This design was run with modified .lib files in place of the original ASAP7 PDK's. Gate delays, capacitances and power were changed (see the excerpt below), so these are not the results of the original ASAP7. The PDK's .lef, .gds and wire RC files are unchanged.

`config.mk`:
```
export PLATFORM = asap7
export DESIGN_NAME = div_sequencer
export DESIGN_NICKNAME = d
export VERILOG_FILES = /design/src/rtl/div_sequencer.sv
export SDC_FILE = /design/constraint.sdc
export NUM_CORES = 1
export LEC_CHECK = 0
export ABC_AREA = 1
export BUFFER_PORTS_ARGS = -buffer_cell BUFx2_ASAP7_75t_R
export CAP_MARGIN = 10
export CORE_MARGIN = 1
export CORE_UTILIZATION = 45
export CORNER = WC
export CTS_BUF_LIST = BUFx4_ASAP7_75t_R BUFx8_ASAP7_75t_R BUFx16f_ASAP7_75t_R
export DETAILED_ROUTE_END_ITERATION = 8
export PLACE_DENSITY = 0.65
export SLEW_MARGIN = 20
export SYNTH_ARGS = -nofsm -noshare
export SYNTH_HDL_FRONTEND = slang
export SYNTH_SLANG_ARGS = --single-unit
export TNS_END_PERCENT = 50
export WC_NLDM_LIB_FILES = /design/modified/asap7sc7p5t_AO_RVT_SS_nldm_211120.lib /design/modified/asap7sc7p5t_INVBUF_RVT_SS_nldm_220122.lib /design/modified/asap7sc7p5t_OA_RVT_SS_nldm_211120.lib /design/modified/asap7sc7p5t_SIMPLE_RVT_SS_nldm_211120.lib /design/modified/asap7sc7p5t_SEQ_RVT_SS_nldm_220123.lib
```
`constraint.sdc`:
```
# times in ps, capacitances in fF
create_clock -name clk -period 760 [get_ports clk]
set_clock_uncertainty 15 [all_clocks]
set_input_delay 228 -clock clk [delete_from_list [all_inputs] [get_ports clk]]
set_output_delay 228 -clock clk [all_outputs]
set_load 0.5 [all_outputs]
```
`src/rtl/div_sequencer.sv`:
```
// Multi-cycle restoring divider sequencer driving a shared external ALU (32 ITER steps + FIX).
// Define DIV_SIGNED_EN to enable signed DIV/REM; otherwise all ops are unsigned.
module div_sequencer (
    input  logic        clk,
    input  logic        rst,
    input  logic        start,
    input  logic [2:0]  funct3,
    input  logic [31:0] dividend,
    input  logic [31:0] divisor,
    output logic        busy,
    output logic        done,
    output logic [31:0] result,
    output logic [31:0] alu_data1,
    output logic [31:0] alu_data2,
    output logic [3:0]  alu_ctrl,
    input  logic [31:0] alu_result,
    input  logic        alu_carry
);

    localparam int unsigned XLEN = 32;
    localparam int unsigned CW   = 5;
    localparam logic [3:0] ALU_SUB = 4'b0110;
    localparam logic [3:0] ALU_ADD = 4'b0010;

    typedef enum logic [1:0] {S_IDLE, S_ITER, S_FIX, S_DONE} state_e;

    state_e          state_q, state_d;
    logic [CW-1:0]   count_q, count_d;
    logic [XLEN-1:0] rem_q, rem_d;
    logic [XLEN-1:0] quo_q, quo_d;
    logic [XLEN-1:0] dvsr_q, dvsr_d;
    logic [XLEN-1:0] result_q, result_d;
    logic            sel_rem_q, sel_rem_d;
    logic            busy_q, busy_d;
    logic            done_q, done_d;

    logic [XLEN-1:0] mag_a, mag_b;
    logic [XLEN-1:0] q_fix, r_fix;
    logic [XLEN-1:0] shifted_r;
    logic            accept;
    logic            unused_funct3;

`ifdef DIV_SIGNED_EN
    logic neg_q_q, neg_q_d;
    logic neg_r_q, neg_r_d;
    logic sgn_a, sgn_b;

    // Signed ops divide magnitudes; signs are reapplied in FIX.
    always_comb begin
        sgn_a = ~funct3[0] & dividend[XLEN-1];
        sgn_b = ~funct3[0] & divisor[XLEN-1];
        mag_a = sgn_a ? (~dividend + XLEN'(1)) : dividend;
        mag_b = sgn_b ? (~divisor + XLEN'(1)) : divisor;
        q_fix = neg_q_q ? (~quo_q + XLEN'(1)) : quo_q;
        r_fix = neg_r_q ? (~rem_q + XLEN'(1)) : rem_q;
    end
    assign unused_funct3 = funct3[2];
`else
    always_comb begin
        mag_a = dividend;
        mag_b = divisor;
        q_fix = quo_q;
        r_fix = rem_q;
    end
    assign unused_funct3 = ^{funct3[2], funct3[0]};
`endif

    // Next-state, datapath step and ALU operand steering.
    always_comb begin
        state_d   = state_q;
        count_d   = count_q;
        rem_d     = rem_q;
        quo_d     = quo_q;
        dvsr_d    = dvsr_q;
        result_d  = result_q;
        sel_rem_d = sel_rem_q;
        busy_d    = 1'b0;
        done_d    = 1'b0;
        alu_data1 = '0;
        alu_data2 = '0;
        alu_ctrl  = ALU_ADD;
        shifted_r = {rem_q[XLEN-2:0], quo_q[XLEN-1]};
        accept    = 1'b0;
`ifdef DIV_SIGNED_EN
        neg_q_d   = neg_q_q;
        neg_r_d   = neg_r_q;
`endif
        case (state_q)
            S_IDLE, S_DONE: begin
                state_d = S_IDLE;
                if (start) begin
                    sel_rem_d = funct3[1];
                    count_d   = '0;
                    if (divisor == '0) begin
                        // Zero divisor bypasses ITER; FIX just selects preset Q/R.
                        rem_d   = dividend;
                        quo_d   = '1;
                        dvsr_d  = '0;
                        state_d = S_FIX;
`ifdef DIV_SIGNED_EN
                        neg_q_d = 1'b0;
                        neg_r_d = 1'b0;
`endif
                    end else begin
                        rem_d   = '0;
                        quo_d   = mag_a;
                        dvsr_d  = mag_b;
                        busy_d  = 1'b1;
                        state_d = S_ITER;
`ifdef DIV_SIGNED_EN
                        neg_q_d = sgn_a ^ sgn_b;
                        neg_r_d = sgn_a;
`endif
                    end
                end
            end
            S_ITER: begin
                alu_data1 = shifted_r;
                alu_data2 = dvsr_q;
                alu_ctrl  = ALU_SUB;
                accept    = rem_q[XLEN-1] | ~alu_carry;
                rem_d     = accept ? alu_result : shifted_r;
                quo_d     = {quo_q[XLEN-2:0], accept};
                count_d   = count_q + CW'(1);
                busy_d    = 1'b1;
                if (count_q == CW'(XLEN - 1)) begin
                    state_d = S_FIX;
                end
            end
            S_FIX: begin
                result_d = sel_rem_q ? r_fix : q_fix;
                done_d   = 1'b1;
                state_d  = S_DONE;
            end
            default: state_d = S_IDLE;
        endcase
    end

    always_ff @(posedge clk) begin
        if (rst) begin
            state_q   <= S_IDLE;
            count_q   <= '0;
            rem_q     <= '0;
            quo_q     <= '0;
            dvsr_q    <= '0;
            result_q  <= '0;
            sel_rem_q <= 1'b0;
            busy_q    <= 1'b0;
            done_q    <= 1'b0;
`ifdef DIV_SIGNED_EN
            neg_q_q   <= 1'b0;
            neg_r_q   <= 1'b0;
`endif
        end else begin
            state_q   <= state_d;
            count_q   <= count_d;
            rem_q     <= rem_d;
            quo_q     <= quo_d;
            dvsr_q    <= dvsr_d;
            result_q  <= result_d;
            sel_rem_q <= sel_rem_d;
            busy_q    <= busy_d;
            done_q    <= done_d;
`ifdef DIV_SIGNED_EN
            neg_q_q   <= neg_q_d;
            neg_r_q   <= neg_r_d;
`endif
        end
    end

    assign busy   = busy_q;
    assign done   = done_q;
    assign result = result_q;

endmodule
```
`asap7_excerpts/config.mk`:
```
# Some lines of asap7/config.mk
# The design's config.mk overrides what is set with ?=.
export DONT_USE_CELLS          = *x1p*_ASAP7* *xp*_ASAP7*
export DONT_USE_CELLS          += SDF* ICG*
export MIN_ROUTING_LAYER       ?= M2
export MIN_CLK_ROUTING_LAYER   ?= M4
export MAX_ROUTING_LAYER       ?= M7
```
`asap7_excerpts/tech.lef`:
```
# Some lines of asap7/lef/asap7_tech_1x_201209.lef
LAYER M1
  TYPE ROUTING ;
  DIRECTION VERTICAL ;
  PITCH 0.036 ;
  WIDTH 0.018 ;
END M1
LAYER M2
  TYPE ROUTING ;
  DIRECTION HORIZONTAL ;
  WIDTH 0.018 ;
  PITCH 0.045 0.036 ;
END M2
LAYER M3
  TYPE ROUTING ;
  DIRECTION VERTICAL ;
  PITCH 0.036 ;
  WIDTH 0.018 ;
END M3
LAYER M4
  TYPE ROUTING ;
  DIRECTION HORIZONTAL ;
  PITCH 0.048 ;
  WIDTH 0.024 ;
END M4
LAYER M5
  TYPE ROUTING ;
  DIRECTION VERTICAL ;
  PITCH 0.048 ;
  WIDTH 0.024 ;
END M5
LAYER M6
  TYPE ROUTING ;
  DIRECTION HORIZONTAL ;
  PITCH 0.064 ;
  WIDTH 0.032 ;
END M6
LAYER M7
  TYPE ROUTING ;
  DIRECTION VERTICAL ;
  PITCH 0.064 ;
  WIDTH 0.032 ;
  TYPE ROUTING ;
  DIRECTION VERTICAL ;
END M7
# Some lines of asap7/lef/asap7sc7p5t_28_R_1x_220121a.lef
SITE asap7sc7p5t
  CLASS CORE ;
  SIZE 0.054 BY 0.270 ;
END asap7sc7p5t
```
`asap7_excerpts/setRC.tcl`:
```
# Some lines of asap7/setRC.tcl
# kohm/um and fF/um, for estimates until the routed wires are extracted.
set_layer_rc -layer M2 -resistance 4.62311E-02 -capacitance 1.84542E-01
set_layer_rc -layer M3 -resistance 3.63251E-02 -capacitance 1.53955E-01
set_layer_rc -layer M4 -resistance 2.03083E-02 -capacitance 1.89434E-01
set_layer_rc -layer M5 -resistance 1.93005E-02 -capacitance 1.71593E-01
set_layer_rc -layer M6 -resistance 1.18619E-02 -capacitance 1.76146E-01
set_layer_rc -layer M7 -resistance 1.25311E-02 -capacitance 1.47030E-01
set_wire_rc -signal -resistance 3.23151E-02 -capacitance 1.73323E-01
set_wire_rc -clock -resistance 5.13971E-02 -capacitance 1.44549E-01
```
`asap7_excerpts/modified/cells.lib`:
```
/* modified .lib: these are not the original PDK's values */
/* Excerpt of the modified library that the flow read. Cells: for some kinds of gate, the type with
   the most total area after synthesis (run 1). Some cells of the worst setup path after synthesis
   (run 1) are included. Delay tables are given for some arcs of that path, cut to the rows and
   columns near its slews and loads. The other tables are samples, cut to their first index points.
   All files have the units and conditions of the first. Everything else is left out. */
/* /design/modified/asap7sc7p5t_AO_RVT_SS_nldm_211120.lib (modified) */
library (asap7sc7p5t_AO_RVT_SS_nldm_211120) {
  delay_model : table_lookup;
  capacitive_load_unit (1,ff);
  leakage_power_unit : "1pW";
  time_unit : "1ps";
  voltage_unit : "1V";
  nom_voltage : 0.63;
  lu_table_template (delay_template_7x7_x1) {
    variable_1 : input_net_transition;
    variable_2 : total_output_net_capacitance;
  }
  power_lut_template (power_template_7x7_x1) {
    variable_1 : input_transition_time;
    variable_2 : total_output_net_capacitance;
  }
  cell (AO21x1_ASAP7_75t_R) {
    area : 0.08748;
    leakage_power () {
      value : 2154.02;
    }
    pin (Y) {
      direction : output;
      function : "(A1 * A2) + (B)";
      timing () {
        related_pin : "A1";
        timing_sense : positive_unate;
        timing_type : combinational;
        cell_rise (delay_template_7x7_x1) {
          index_1 ("5, 10");
          index_2 ("0.72, 1.44");
          values ( \
            "30.1724, 36.5929", \
            "31.7164, 38.1407" \
          );
        }
      }
      internal_power () {
        related_pin : "B";
        when : "(!A1 * !A2)";
        rise_power (power_template_7x7_x1) {
          index_1 ("5, 10, 20");
          index_2 ("0.72, 1.44");
          values ( \
            "0.0677053, 0.0699263", \
            "0.0657441, 0.0680511", \
            "0.0621382, 0.0641794" \
          );
        }
      }
    }
    pin (A1) {
      direction : input;
      capacitance : 0.478491;
      rise_capacitance : 0.478491;
      fall_capacitance : 0.471566;
    }
    pin (A2) {
      direction : input;
      capacitance : 0.491274;
      rise_capacitance : 0.491053;
      fall_capacitance : 0.491274;
    }
    pin (B) {
      direction : input;
      capacitance : 0.492101;
      rise_capacitance : 0.488567;
      fall_capacitance : 0.492101;
    }
  }
}
/* /design/modified/asap7sc7p5t_INVBUF_RVT_SS_nldm_220122.lib (modified) */
library (asap7sc7p5t_INVBUF_RVT_SS_nldm_211120) {
  lu_table_template (delay_template_7x7_x1) {
    variable_1 : input_net_transition;
    variable_2 : total_output_net_capacitance;
  }
  cell (BUFx2_ASAP7_75t_R) {
    area : 0.0729;
    leakage_power () {
      value : 2772.27;
    }
    pin (Y) {
      direction : output;
      function : "A";
    }
    pin (A) {
      direction : input;
      capacitance : 0.481175;
      rise_capacitance : 0.481175;
      fall_capacitance : 0.481056;
    }
  }
  cell (BUFx3_ASAP7_75t_R) {
    area : 0.08748;
    pin (Y) {
      direction : output;
      function : "A";
      timing () {
        related_pin : "A";
        timing_sense : positive_unate;
        timing_type : combinational;
        cell_rise (delay_template_7x7_x1) {
          index_1 ("40, 80");
          index_2 ("5.76, 11.52, 23.04");
          values ( \
            "56.6916, 72.8703, 104.671", \
            "69.5347, 85.8371, 117.525" \
          );
        }
      }
    }
    pin (A) {
      direction : input;
      capacitance : 0.558322;
      rise_capacitance : 0.558273;
      fall_capacitance : 0.558322;
    }
  }
  cell (BUFx4f_ASAP7_75t_R) {
    area : 0.11664;
    pin (Y) {
      direction : output;
      function : "A";
      timing () {
        related_pin : "A";
        timing_sense : positive_unate;
        timing_type : combinational;
        cell_rise (delay_template_7x7_x1) {
          index_1 ("40, 80");
          index_2 ("5.76, 11.52, 23.04");
          values ( \
            "52.0777, 64.3306, 88.3455", \
            "64.5073, 76.9449, 101.075" \
          );
        }
      }
    }
    pin (A) {
      direction : input;
      capacitance : 0.901181;
      rise_capacitance : 0.901181;
      fall_capacitance : 0.900426;
    }
  }
  cell (BUFx6f_ASAP7_75t_R) {
    area : 0.1458;
    pin (Y) {
      direction : output;
      function : "A";
      timing () {
        related_pin : "A";
        timing_sense : positive_unate;
        timing_type : combinational;
        cell_rise (delay_template_7x7_x1) {
          index_1 ("20, 40, 80");
          index_2 ("5.76, 11.52");
          values ( \
            "38.2035, 46.7329", \
            "46.6068, 55.2591", \
            "58.7392, 67.5144" \
          );
        }
      }
    }
    pin (A) {
      direction : input;
      capacitance : 1.06328;
      rise_capacitance : 1.06328;
      fall_capacitance : 1.06212;
    }
  }
  cell (INVx1_ASAP7_75t_R) {
    area : 0.04374;
    leakage_power () {
      value : 1152.67;
    }
    pin (Y) {
      direction : output;
      function : "!A";
    }
    pin (A) {
      direction : input;
      capacitance : 0.54404;
      rise_capacitance : 0.54404;
      fall_capacitance : 0.543425;
    }
  }
  cell (INVx2_ASAP7_75t_R) {
    area : 0.05832;
    pin (Y) {
      direction : output;
      function : "!A";
      timing () {
        related_pin : "A";
        timing_sense : negative_unate;
        timing_type : combinational;
        cell_fall (delay_template_7x7_x1) {
          index_1 ("40, 80, 160");
          index_2 ("1.44, 2.88, 5.76");
          values ( \
            "21.0174, 28.0841, 38.7574", \
            "28.3719, 38.414, 53.267", \
            "38.1804, 52.0142, 72.8962" \
          );
        }
      }
    }
    pin (A) {
      direction : input;
      capacitance : 1.0428;
      rise_capacitance : 1.0428;
      fall_capacitance : 1.04119;
    }
  }
}
/* /design/modified/asap7sc7p5t_OA_RVT_SS_nldm_211120.lib (modified) */
library (asap7sc7p5t_OA_RVT_SS_nldm_211120) {
  lu_table_template (delay_template_7x7_x1) {
    variable_1 : input_net_transition;
    variable_2 : total_output_net_capacitance;
  }
  cell (OAI21x1_ASAP7_75t_R) {
    area : 0.11664;
    leakage_power () {
      value : 2596.53;
    }
    pin (Y) {
      direction : output;
      function : "(!A1 * !A2) + (!B)";
      timing () {
        related_pin : "A1";
        timing_sense : negative_unate;
        timing_type : combinational;
        cell_rise (delay_template_7x7_x1) {
          index_1 ("5, 10");
          index_2 ("0.72, 1.44, 2.88");
          values ( \
            "16.6233, 21.7671, 31.8968", \
            "18.1752, 23.2946, 33.4971" \
          );
        }
      }
    }
    pin (A1) {
      direction : input;
      capacitance : 0.976828;
      rise_capacitance : 0.976828;
      fall_capacitance : 0.967556;
    }
    pin (A2) {
      direction : input;
      capacitance : 0.830649;
      rise_capacitance : 0.830649;
      fall_capacitance : 0.828874;
    }
    pin (B) {
      direction : input;
      capacitance : 1.10918;
      rise_capacitance : 1.10831;
      fall_capacitance : 1.10918;
    }
  }
}
/* /design/modified/asap7sc7p5t_SIMPLE_RVT_SS_nldm_211120.lib (modified) */
library (asap7sc7p5t_SIMPLE_RVT_SS_nldm_211120) {
  lu_table_template (delay_template_7x7_x1) {
    variable_1 : input_net_transition;
    variable_2 : total_output_net_capacitance;
  }
  power_lut_template (power_template_7x7_x1) {
    variable_1 : input_transition_time;
    variable_2 : total_output_net_capacitance;
  }
  cell (AND2x2_ASAP7_75t_R) {
    area : 0.08748;
    leakage_power () {
      value : 3636.12;
    }
    pin (Y) {
      direction : output;
      function : "(A * B)";
      timing () {
        related_pin : "A";
        timing_sense : positive_unate;
        timing_type : combinational;
        cell_rise (delay_template_7x7_x1) {
          index_1 ("5, 10");
          index_2 ("1.44, 2.88");
          values ( \
            "24.9318, 29.9309", \
            "26.1882, 31.1848" \
          );
        }
      }
    }
    pin (A) {
      direction : input;
      capacitance : 0.411696;
      rise_capacitance : 0.411696;
      fall_capacitance : 0.402182;
    }
    pin (B) {
      direction : input;
      capacitance : 0.451157;
      rise_capacitance : 0.450697;
      fall_capacitance : 0.451157;
    }
  }
  cell (NAND2x1_ASAP7_75t_R) {
    area : 0.08748;
    leakage_power () {
      value : 2070.4;
    }
    pin (Y) {
      direction : output;
      function : "(!A) + (!B)";
    }
    pin (A) {
      direction : input;
      capacitance : 0.860156;
      rise_capacitance : 0.860156;
      fall_capacitance : 0.829951;
    }
    pin (B) {
      direction : input;
      capacitance : 0.859733;
      rise_capacitance : 0.859647;
      fall_capacitance : 0.859733;
    }
  }
  cell (NAND2x2_ASAP7_75t_R) {
    area : 0.1458;
    pin (Y) {
      direction : output;
      function : "(!A) + (!B)";
      timing () {
        related_pin : "B";
        timing_sense : negative_unate;
        timing_type : combinational;
        cell_rise (delay_template_7x7_x1) {
          index_1 ("20, 40, 80");
          index_2 ("2.88, 5.76, 11.52");
          values ( \
            "20.6963, 29.528, 46.7235", \
            "27.2113, 36.326, 53.4243", \
            "36.3416, 48.6186, 67.229" \
          );
        }
      }
    }
    pin (A) {
      direction : input;
      capacitance : 1.66583;
      rise_capacitance : 1.66583;
      fall_capacitance : 1.60921;
    }
    pin (B) {
      direction : input;
      capacitance : 1.77718;
      rise_capacitance : 1.77718;
      fall_capacitance : 1.77504;
    }
  }
  cell (NOR2x1_ASAP7_75t_R) {
    area : 0.08748;
    leakage_power () {
      value : 2799.74;
    }
    pin (Y) {
      direction : output;
      function : "(!A * !B)";
      timing () {
        related_pin : "B";
        timing_sense : negative_unate;
        timing_type : combinational;
        cell_fall (delay_template_7x7_x1) {
          index_1 ("20, 40, 80, 160");
          index_2 ("0.72, 1.44, 2.88");
          values ( \
            "12.8312, 16.0032, 21.9189", \
            "17.0961, 21.4154, 28.1617", \
            "23.1519, 29.2332, 38.4911", \
            "31.9041, 40.1991, 53.2452" \
          );
        }
      }
      internal_power () {
        related_pin : "B";
        rise_power (power_template_7x7_x1) {
          index_1 ("5, 10, 20");
          index_2 ("0.72, 1.44, 2.88");
          values ( \
            "0.213085, 0.216186, 0.217889", \
            "0.207372, 0.211092, 0.214204", \
            "0.202763, 0.205789, 0.210435" \
          );
        }
      }
    }
    pin (A) {
      direction : input;
      capacitance : 1.05303;
      rise_capacitance : 1.02266;
      fall_capacitance : 1.05303;
    }
    pin (B) {
      direction : input;
      capacitance : 1.07033;
      rise_capacitance : 1.07033;
      fall_capacitance : 1.0684;
    }
  }
  cell (OR3x1_ASAP7_75t_R) {
    area : 0.08748;
    leakage_power () {
      value : 3160.58;
    }
    pin (Y) {
      direction : output;
      function : "(A) + (B) + (C)";
      timing () {
        related_pin : "A";
        timing_sense : positive_unate;
        timing_type : combinational;
        cell_rise (delay_template_7x7_x1) {
          index_1 ("5, 10, 20");
          index_2 ("0.72, 1.44");
          values ( \
            "15.4006, 19.3022", \
            "16.7968, 20.7175", \
            "19.5811, 23.481" \
          );
        }
      }
    }
    pin (A) {
      direction : input;
      capacitance : 0.505245;
      rise_capacitance : 0.505245;
      fall_capacitance : 0.504564;
    }
    pin (B) {
      direction : input;
      capacitance : 0.470031;
      rise_capacitance : 0.463964;
      fall_capacitance : 0.470031;
    }
    pin (C) {
      direction : input;
      capacitance : 0.47051;
      rise_capacitance : 0.462291;
      fall_capacitance : 0.47051;
    }
  }
  cell (TIEHIx1_ASAP7_75t_R) {
    area : 0.04374;
    leakage_power () {
      value : 2.27961;
    }
    pin (H) {
      direction : output;
      function : "1";
    }
  }
}
/* /design/modified/asap7sc7p5t_SEQ_RVT_SS_nldm_220123.lib (modified) */
library (asap7sc7p5t_SEQ_RVT_SS_nldm_220123) {
  lu_table_template (delay_template_7x7) {
    variable_1 : input_net_transition;
    variable_2 : total_output_net_capacitance;
  }
  power_lut_template (passive_power_template_7x1) {
    variable_1 : input_transition_time;
  }
  cell (DFFHQNx1_ASAP7_75t_R) {
    area : 0.2916;
    leakage_power () {
      value : 4061.23;
    }
    pin (QN) {
      direction : output;
      function : "IQN";
      timing () {
        related_pin : "CLK";
        timing_sense : non_unate;
        timing_type : rising_edge;
        cell_rise (delay_template_7x7) {
          index_1 ("5, 10, 20");
          index_2 ("2.88, 5.76");
          values ( \
            "96.1705, 118.971", \
            "98.1229, 120.919", \
            "102.087, 124.892" \
          );
        }
      }
    }
    pin (CLK) {
      direction : input;
      capacitance : 0.473436;
      rise_capacitance : 0.473361;
      fall_capacitance : 0.473436;
      internal_power () {
        when : "(!D * !QN)";
        fall_power (passive_power_template_7x1) {
          index_1 ("5, 10");
          values ( \
            "0.38812, 0.386311" \
          );
        }
      }
    }
    pin (D) {
      direction : input;
      capacitance : 0.55621;
      rise_capacitance : 0.55621;
      fall_capacitance : 0.549776;
    }
    ff (IQN,IQNN) {
      clocked_on : "CLK";
      next_state : "!D";
    }
  }
}
```
# results with the modified .lib
# Cells and area after synthesis (run 1), for the excerpt's cell types
[synth_cells_by_type]
columns = ["cell", "n", "area_um2"]
rows = [
  ["DFFHQNx1", 138, 40.241],
  ["NOR2x1", 287, 25.107],
  ["AO21x1", 130, 11.372],
  ["OAI21x1", 67, 7.815],
  ["NAND2x1", 79, 6.911],
  ["BUFx2", 45, 3.280],
  ["INVx1", 70, 3.062],
  ["BUFx6f", 11, 1.604],
  ["BUFx3", 13, 1.137],
  ["BUFx4f", 9, 1.050],
  ["NAND2x2", 6, 0.875],
  ["AND2x2", 3, 0.262],
  ["INVx2", 4, 0.233],
  ["OR3x1", 1, 0.087],
  ["TIEHIx1", 1, 0.044],
  ["types not in the excerpt (10)", 148, 19.202],
  ["all cells", 1012, 122.282],
]

# Cell delays on the worst setup path before layout (run 1)
# OpenSTA, ideal clock, no wires.
[synth_path_start]
kind = "register to output"
launch_clk_at_ps = 0.0
[synth_arcs]
columns = ["cell", "arc", "edge_in_out", "input_transition_ps", "fanout", "output_load_fF", "arc_delay_ps", "out_arrival_ps"]
rows = [
  ["DFFHQNx1", "CLK -> QN", "rise -> rise", 0.0, 4, 5.14, 112.1, 112.1],
  ["INVx2", "A -> Y", "rise -> fall", 96.0, 2, 2.84, 40.9, 153.0],
  ["NAND2x2", "B -> Y", "fall -> rise", 44.1, 3, 3.29, 29.5, 182.5],
  ["BUFx6f", "A -> Y", "rise -> rise", 44.6, 10, 10.41, 55.0, 237.5],
  ["BUFx3", "A -> Y", "rise -> rise", 40.1, 10, 6.31, 58.3, 295.7],
  ["BUFx4f", "A -> Y", "rise -> rise", 46.5, 10, 10.70, 64.6, 360.4],
  ["NOR2x1", "B -> Y", "rise -> fall", 56.4, 1, 0.50, 18.0, 378.4],
]
[synth_path_end]
t_arrival_ps = 378.4
t_required_ps = 517.0
setup_slack_ps = 138.6

# results with the modified .lib
==> results.json, run 1 <==
{
  "status": "complete, but fails checks",
  "violations": "setup timing",
  "io_pins": 205,
  "hold_violations": 0,
  "die-width_um": 18.5,
  "netSwitchingPower_uw": 214,
  "grt_usage_pct": 9.85,
  "yosys_warnings": 1,
  "dieArea_um2": 342,
  "synth_cells": 1012,
  "path_clk_slew_ps": 31,
  "drv_cap": 0,
  "fin_crit_sh_pct": 101,
  "worst_slack_ps": -9.48,
  "multi_input_area_um2": 71.0,
  "worst_slew_pin_slew_ps": 243,
  "use_m3_pct": 19.0,
  "layout_common_cells": "NOR2x1, BUFx2, DFFHQNx1",
  "slew_headroom_pct": 24.1,
  "grt_pass1_vias": 8572,
  "fin_total_pwr_uw": 563,
  "yosysSeqAreaShare_pct": 32.9,
  "cts_root_buffer": "BUFx4",
  "grt-busiest-layer": "M2",
  "cts_tree": "built",
  "instances_no_fill": 1336,
  "synth_cell_types": 25,
  "io_buffer_count": 199,
  "grt_pass1_wl_um": 4350,
  "ys_ff_latch": 138,
  "setup_violations": 48,
  "ant_nets": 0,
  "syn_area_um2": 122,
  "grt.overflow.total": 0,
  "dp_hpwl_um": 1750,
  "num_vias": 8986,
  "critical_path_class": "reg2out",
  "seqPwrFrac_pct": 34.9,
  "swShare_pct": 37.9,
  "place_inst": 1268,
  "pwr-share-clk_pct": 30.9,
  "peakVddDrop_v": 0.00198,
  "max_clock_freq_mhz": 1300,
  "use_m2_pct": 22.2,
  "critPathMaxFanout": 6,
  "clk_latency_ps": 204,
  "use_m4_pct": 4.47,
  "nFillCells": 1485,
  "cts_buffers": 17,
  "timing.critical_path.to_type": "output pin",
  "cellPowerDensity_nw_per_um2": 3790,
  "detail_route.wl_per_cell_um": 2.07,
  "vias_per_cell": 6.73,
  "holdWs_ps": 54.2,
  "seqCellArea_um2": 40.3,
  "die_y_um": 18.5,
  "start_util_pct": 46.0,
  "cts_sinks": 138,
  "worstPathRequired_ps": 517,
  "synth_async_sr_flop_share_pct": 0,
  "postSynthAreaPerCell_um2": 0.121,
  "ys.flop_type": "DFFHQNx1",
  "p_int_uw": 347,
  "clockBufferDepth": 2,
  "drtIter0Drc": 93,
  "num_antenna_cells": 0,
  "layout-drive-gt1-share_pct": 28.5,
  "drcViolationCount": 0,
  "startpoint_type": "flip-flop",
  "fin_crit_ps": 769,
  "rows": 60,
  "design.core.area_um2": 266,
  "drv_slew": 0,
  "combPwrFrac_pct": 34.2,
  "arrival_ps": 526,
  "grt_max_degree": 68,
  "rsz0062_at_grt": "true",
  "tns_ps": -172,
  "drtPass1Iterations": 4,
  "area.growth.synth_to_final_pct": 21.5,
  "drt_wl_total_um": 2760,
  "htree_num_levels": 4,
  "place.gp.congestion": 0.531,
  "final_common_cell": "NOR2x1",
  "hp-class": "in2reg",
  "nNetsFinal": 1308,
  "p_leak_nw": 2800
}
layer usage:
metal | vias to the layer above | wire (um)
M5 | 2 | 101
M4 | 112 | 267
M3 | 431 | 1270
M7 | - | 0
M1 | 3640 | -
M6 | 0 | 0
M2 | 4801 | 1120
power by group through the flow:
stage	clock network, mW	logic, mW	registers [mW]
floorplan	0	0.151	0.198
global placement	0	0.169	0.203
detailed placement	0	0.169	0.203
CTS	0.176	0.189	0.198
global route	0.182	0.204	0.198
finish	0.174	0.193	0.197
registers in the layout, summed over array words and instances, names as in the netlist:
| name | cells |
|---|---|
| state_q | 2 |
| busy | 1 |
| sel_rem_q | 1 |
| dvsr_q | 32 |
| done | 1 |
| q_fix | 32 |
| r_fix | 32 |
| result | 32 |
| count_q | 5 |
cells by family after synthesis:
logic type             count (synthesis)  share of synthesized area (%)
other                                  2                         0.0715
DFF                                  138                           32.9
and+or+nand+nor                      411                           31.8
buffers and inverters                158                           9.49
AOI/OAI and AO/OA                    303                           25.8
through the flow:
stage	utilization [%]	area (um2)	setup slack (ps)
global route	55.9	149	-29.2
finish	55.9	149	-9.48
CTS	55.2	147	-16.1
floorplan	-	122	139
detailed placement	50.6	135	110
global placement	50.6	135	114
repair_timing:
action | in CTS | in global routing
endpoints found under the setup margin | 64 | 64
setup buffers | 25 | 1
pin swaps | 1 | 1
cloned | 8 | 0
hold buffers | 0 | 0
resized for setup | 62 | 23
cells in the mapped netlist (11+ instances only):
master,count,share of area (%)
AOI21x1,38,3.6
NOR3x1,34,4.5
BUFx2,45,2.7
OAI21x1,67,6.4
OA21x2,35,2.9
AO22x1,32,3.4
INVx1,70,2.5
NAND2x1,79,5.7
AO21x1,130,9.3
BUFx6f,11,1.3
DFFHQNx1,138,33
NOR2x1,287,21
BUFx3,13,0.93
path summary, 6_finish.rpt:
kind | start | endpoint | slack [ps] | cells past startpoint
setup reg to reg | state_q[1] | q_fix[17] | 127 | 10
setup / recovery | state_q[0] | alu_data1[16] | -9 | 6
hold / removal | divisor[16] | dvsr_q[16] | 54 | 3
hold reg to reg | dvsr_q[24] | dvsr_q[24] | 77 | 1
critical path, cell delays in order (launching register included):
cell and delay (ps):
DFFHQNx1 95, INVx2 33, NAND2x2 36, BUFx6f 54, BUFx16f 47, NOR2x1 14
BUFx3 38
final cells by class:
class / instances / area share (%)
multi-input combinational: 715 / 47.7
sequential: 138 / 27.1
timing repair buffer: 255 / 16.0
clock buffer: 18 / 3.59
tap: 120 / 2.35
inverter: 75 / 2.33
clock inverter: 12 / 0.755
tie: 3 / 0.0883
No activity file was read; power rests on OpenSTA's default activity.
==> inputs of run 2 (changes only) <==
--- a/config.mk
+++ b/config.mk
@@ -5,7 +5,7 @@
 export SDC_FILE = /design/constraint.sdc
 export NUM_CORES = 1
 export LEC_CHECK = 0
-export ABC_AREA = 1
+export ABC_AREA = 0
 export BUFFER_PORTS_ARGS = -buffer_cell BUFx2_ASAP7_75t_R
 export CAP_MARGIN = 10
 export CORE_MARGIN = 1
@@ -13,7 +13,7 @@
 export CORNER = WC
 export CTS_BUF_LIST = BUFx4_ASAP7_75t_R BUFx8_ASAP7_75t_R BUFx16f_ASAP7_75t_R
 export DETAILED_ROUTE_END_ITERATION = 8
-export PLACE_DENSITY = 0.65
+export PLACE_DENSITY = 0.66
 export SLEW_MARGIN = 20
 export SYNTH_ARGS = -nofsm -noshare
 export SYNTH_HDL_FRONTEND = slang
# results with the modified .lib
==> results.json, run 2 <==
{
  "path_depth": 6,
  "p_leak_nw": 2560,
  "drtPass1Iterations": 4,
  "io_pins": 205,
  "rows": 58,
  "nNetsFinal": 1074,
  "num_antenna_cells": 0,
  "setup_violations": 64,
  "cts_buffers": 17,
  "design.core.area_um2": 247,
  "synth_async_sr_flop_share_pct": 0,
  "synth_cells": 889,
  "max_stage_delay_ps": 113,
  "worstPathRequired_ps": 517,
  "cts_root_buffer": "BUFx4",
  "arrival_ps": 550,
  "grt_pass1_wl_um": 3830,
  "worst_slack_ps": -33.3,
  "syn_area_um2": 113,
  "grt_pass1_vias": 7530,
  "worstRegToRegCells": 7,
  "drt_wl_total_um": 2470,
  "clk_latency_ps": 202,
  "grt_max_degree": 56,
  "area.growth.synth_to_final_pct": 15.1,
  "grt_usage_pct": 9.28,
  "path_cells": "INVx2 -> NAND2x2 -> BUFx6f -> BUFx12f -> NOR2x1 -> BUFx3",
  "drtIter0Drc": 153,
  "dp_hpwl_um": 1590,
  "reg2reg_setup_slack_ps": 223,
  "layout-drive-gt1-share_pct": 43.9,
  "rr_startpoint": "state_q[0]",
  "timing.critical_path.to_type": "output pin",
  "peakVddDrop_v": 0.00195,
  "dieArea_um2": 318,
  "fin_crit_sh_pct": 104,
  "start_util_pct": 45.7,
  "cts_sinks": 138,
  "hp-class": "in2reg",
  "die_y_um": 17.8,
  "postSynthAreaPerCell_um2": 0.127,
  "startpoint": "state_q[0]",
  "status": "complete, but fails checks",
  "violations": "setup timing",
  "cts_tree": "built",
  "drcViolationCount": 0,
  "startpoint_type": "flip-flop",
  "vias_per_cell": 7.14,
  "io_buffer_count": 199,
  "rsz0062_at_grt": "true",
  "fin_util_pct": 52.6,
  "path_clk_slew_ps": 29,
  "drv_slew": 0,
  "detail_route.wl_per_cell_um": 2.25,
  "fin_total_pwr_uw": 658,
  "ys_ff_latch": 138,
  "yosys-top-cells-area": "DFFHQNx1, OA211x2, NOR2x1",
  "grt.overflow.total": 0,
  "ant_nets": 0,
  "max_clock_freq_mhz": 1260,
  "synth_top_area_share_pct": 35.6,
  "r2r_end": "q_fix[0]",
  "hold_violations": 0,
  "synth_common_cells": "DFFHQNx1, NOR2x1, AO21x1",
  "critical_path_class": "reg2out",
  "fin_crit_ps": 793,
  "num_vias": 7858,
  "yosys_warnings": 1,
  "clockBufferDepth": 2,
  "cpMaxStageDelayCell": "DFFHQNx1",
  "final_common_cell": "BUFx2",
  "layout_common_cells": "BUFx2, DFFHQNx1, AO21x1",
  "synth_cell_types": 29,
  "die-width_um": 17.8,
  "worst_slew_pin_slew_ps": 239,
  "synth.most_common_cell": "DFFHQNx1",
  "endpoint": "alu_data1[3]",
  "cellPowerDensity_nw_per_um2": 5070,
  "yosysSeqAreaShare_pct": 35.6,
  "drv_cap": 0,
  "htree_num_levels": 4,
  "synth_area_leader_cell": "DFFHQNx1",
  "critPathBufInv": 4,
  "place.gp.congestion": 0.540,
  "slew_headroom_pct": 25.2,
  "critPathMaxFanout": 10,
  "crit_family": "buffers and inverters",
  "ys.flop_type": "DFFHQNx1"
}
run 2: kinds of logic (layout without fill, tap and decap cells):
kind of cell,after synthesis,count (layout),share of synthesized area (%)
fa+ha+maj,1,1,0.116
compound gates,271,271,27.0
simple gates,258,259,20.2
flops,138,138,35.6
buf+inv,219,312,16.9
other cells,2,3,0.0775
run 2: report_power, final:
part           internal (mW)  switching, mW  total [mW]  leakage, nW
clock                 0.0920         0.0848       0.177          208
combinational          0.113          0.129       0.244         1860
sequential             0.198         0.0386       0.237          487
total                  0.403          0.253       0.658         2560
run 2: repair_timing:
action / 4_1_cts / 5_1_grt
gates resized for setup: 79 / 29
setup buffers: 8 / 4
gates cloned: 5 / 1
endpoints found under the setup margin: 65 / 65
hold buffers: 0 / 0
pin swaps: 1 / 1
run 2: final cells by class:
class,instances,area (um2)
inverter,45,2.10
tie,3,0.131
multi-input combinational,531,54.8
sequential,138,40.3
clock inverter,14,2.01
clock buffer,18,5.34
timing repair buffer,235,21.9
fill,1341,117
tap,116,3.38
run 2: how the worst min path moves through the flow:
stage / startpoint / end / slack [ps] / cells after the start
finish: dividend[0] / q_fix[0] / 59 / 2
global placement: result[25] / result[25] / 68 / 1
detailed placement: result[2] / result[2] / 69 / 1
floorplan: result[10] / result[10] / 66 / 1
global route: dividend[0] / q_fix[0] / 50 / 2
CTS: dividend[0] / q_fix[0] / 54 / 2
run 2: layer usage:
metal  share of wire [%]  global-route usage [%]  wire length (um)
M2                    39                    21.0               973
M4                    10                    4.29               258
M7                     0                       0                 0
M3                    46                    17.7              1140
M5                   4.1                    2.74               102
M6                     0                       0                 0
run 2: stage by stage:
stage          setup WS [ps]  instances  hold WS, ps  area (um2)  TNS [ps]
5_1_grt                -56.5       1100         50.4         130     -3105
2_1_floorplan            114        890         66.0         113         0
3_5_place_dp             121       1050         68.5         116         0
4_1_cts                -39.8       1095         54.3         128     -1986
6_report               -33.3       1100         59.2         130     -1632
3_3_place_gp             124       1050         68.3         116         0
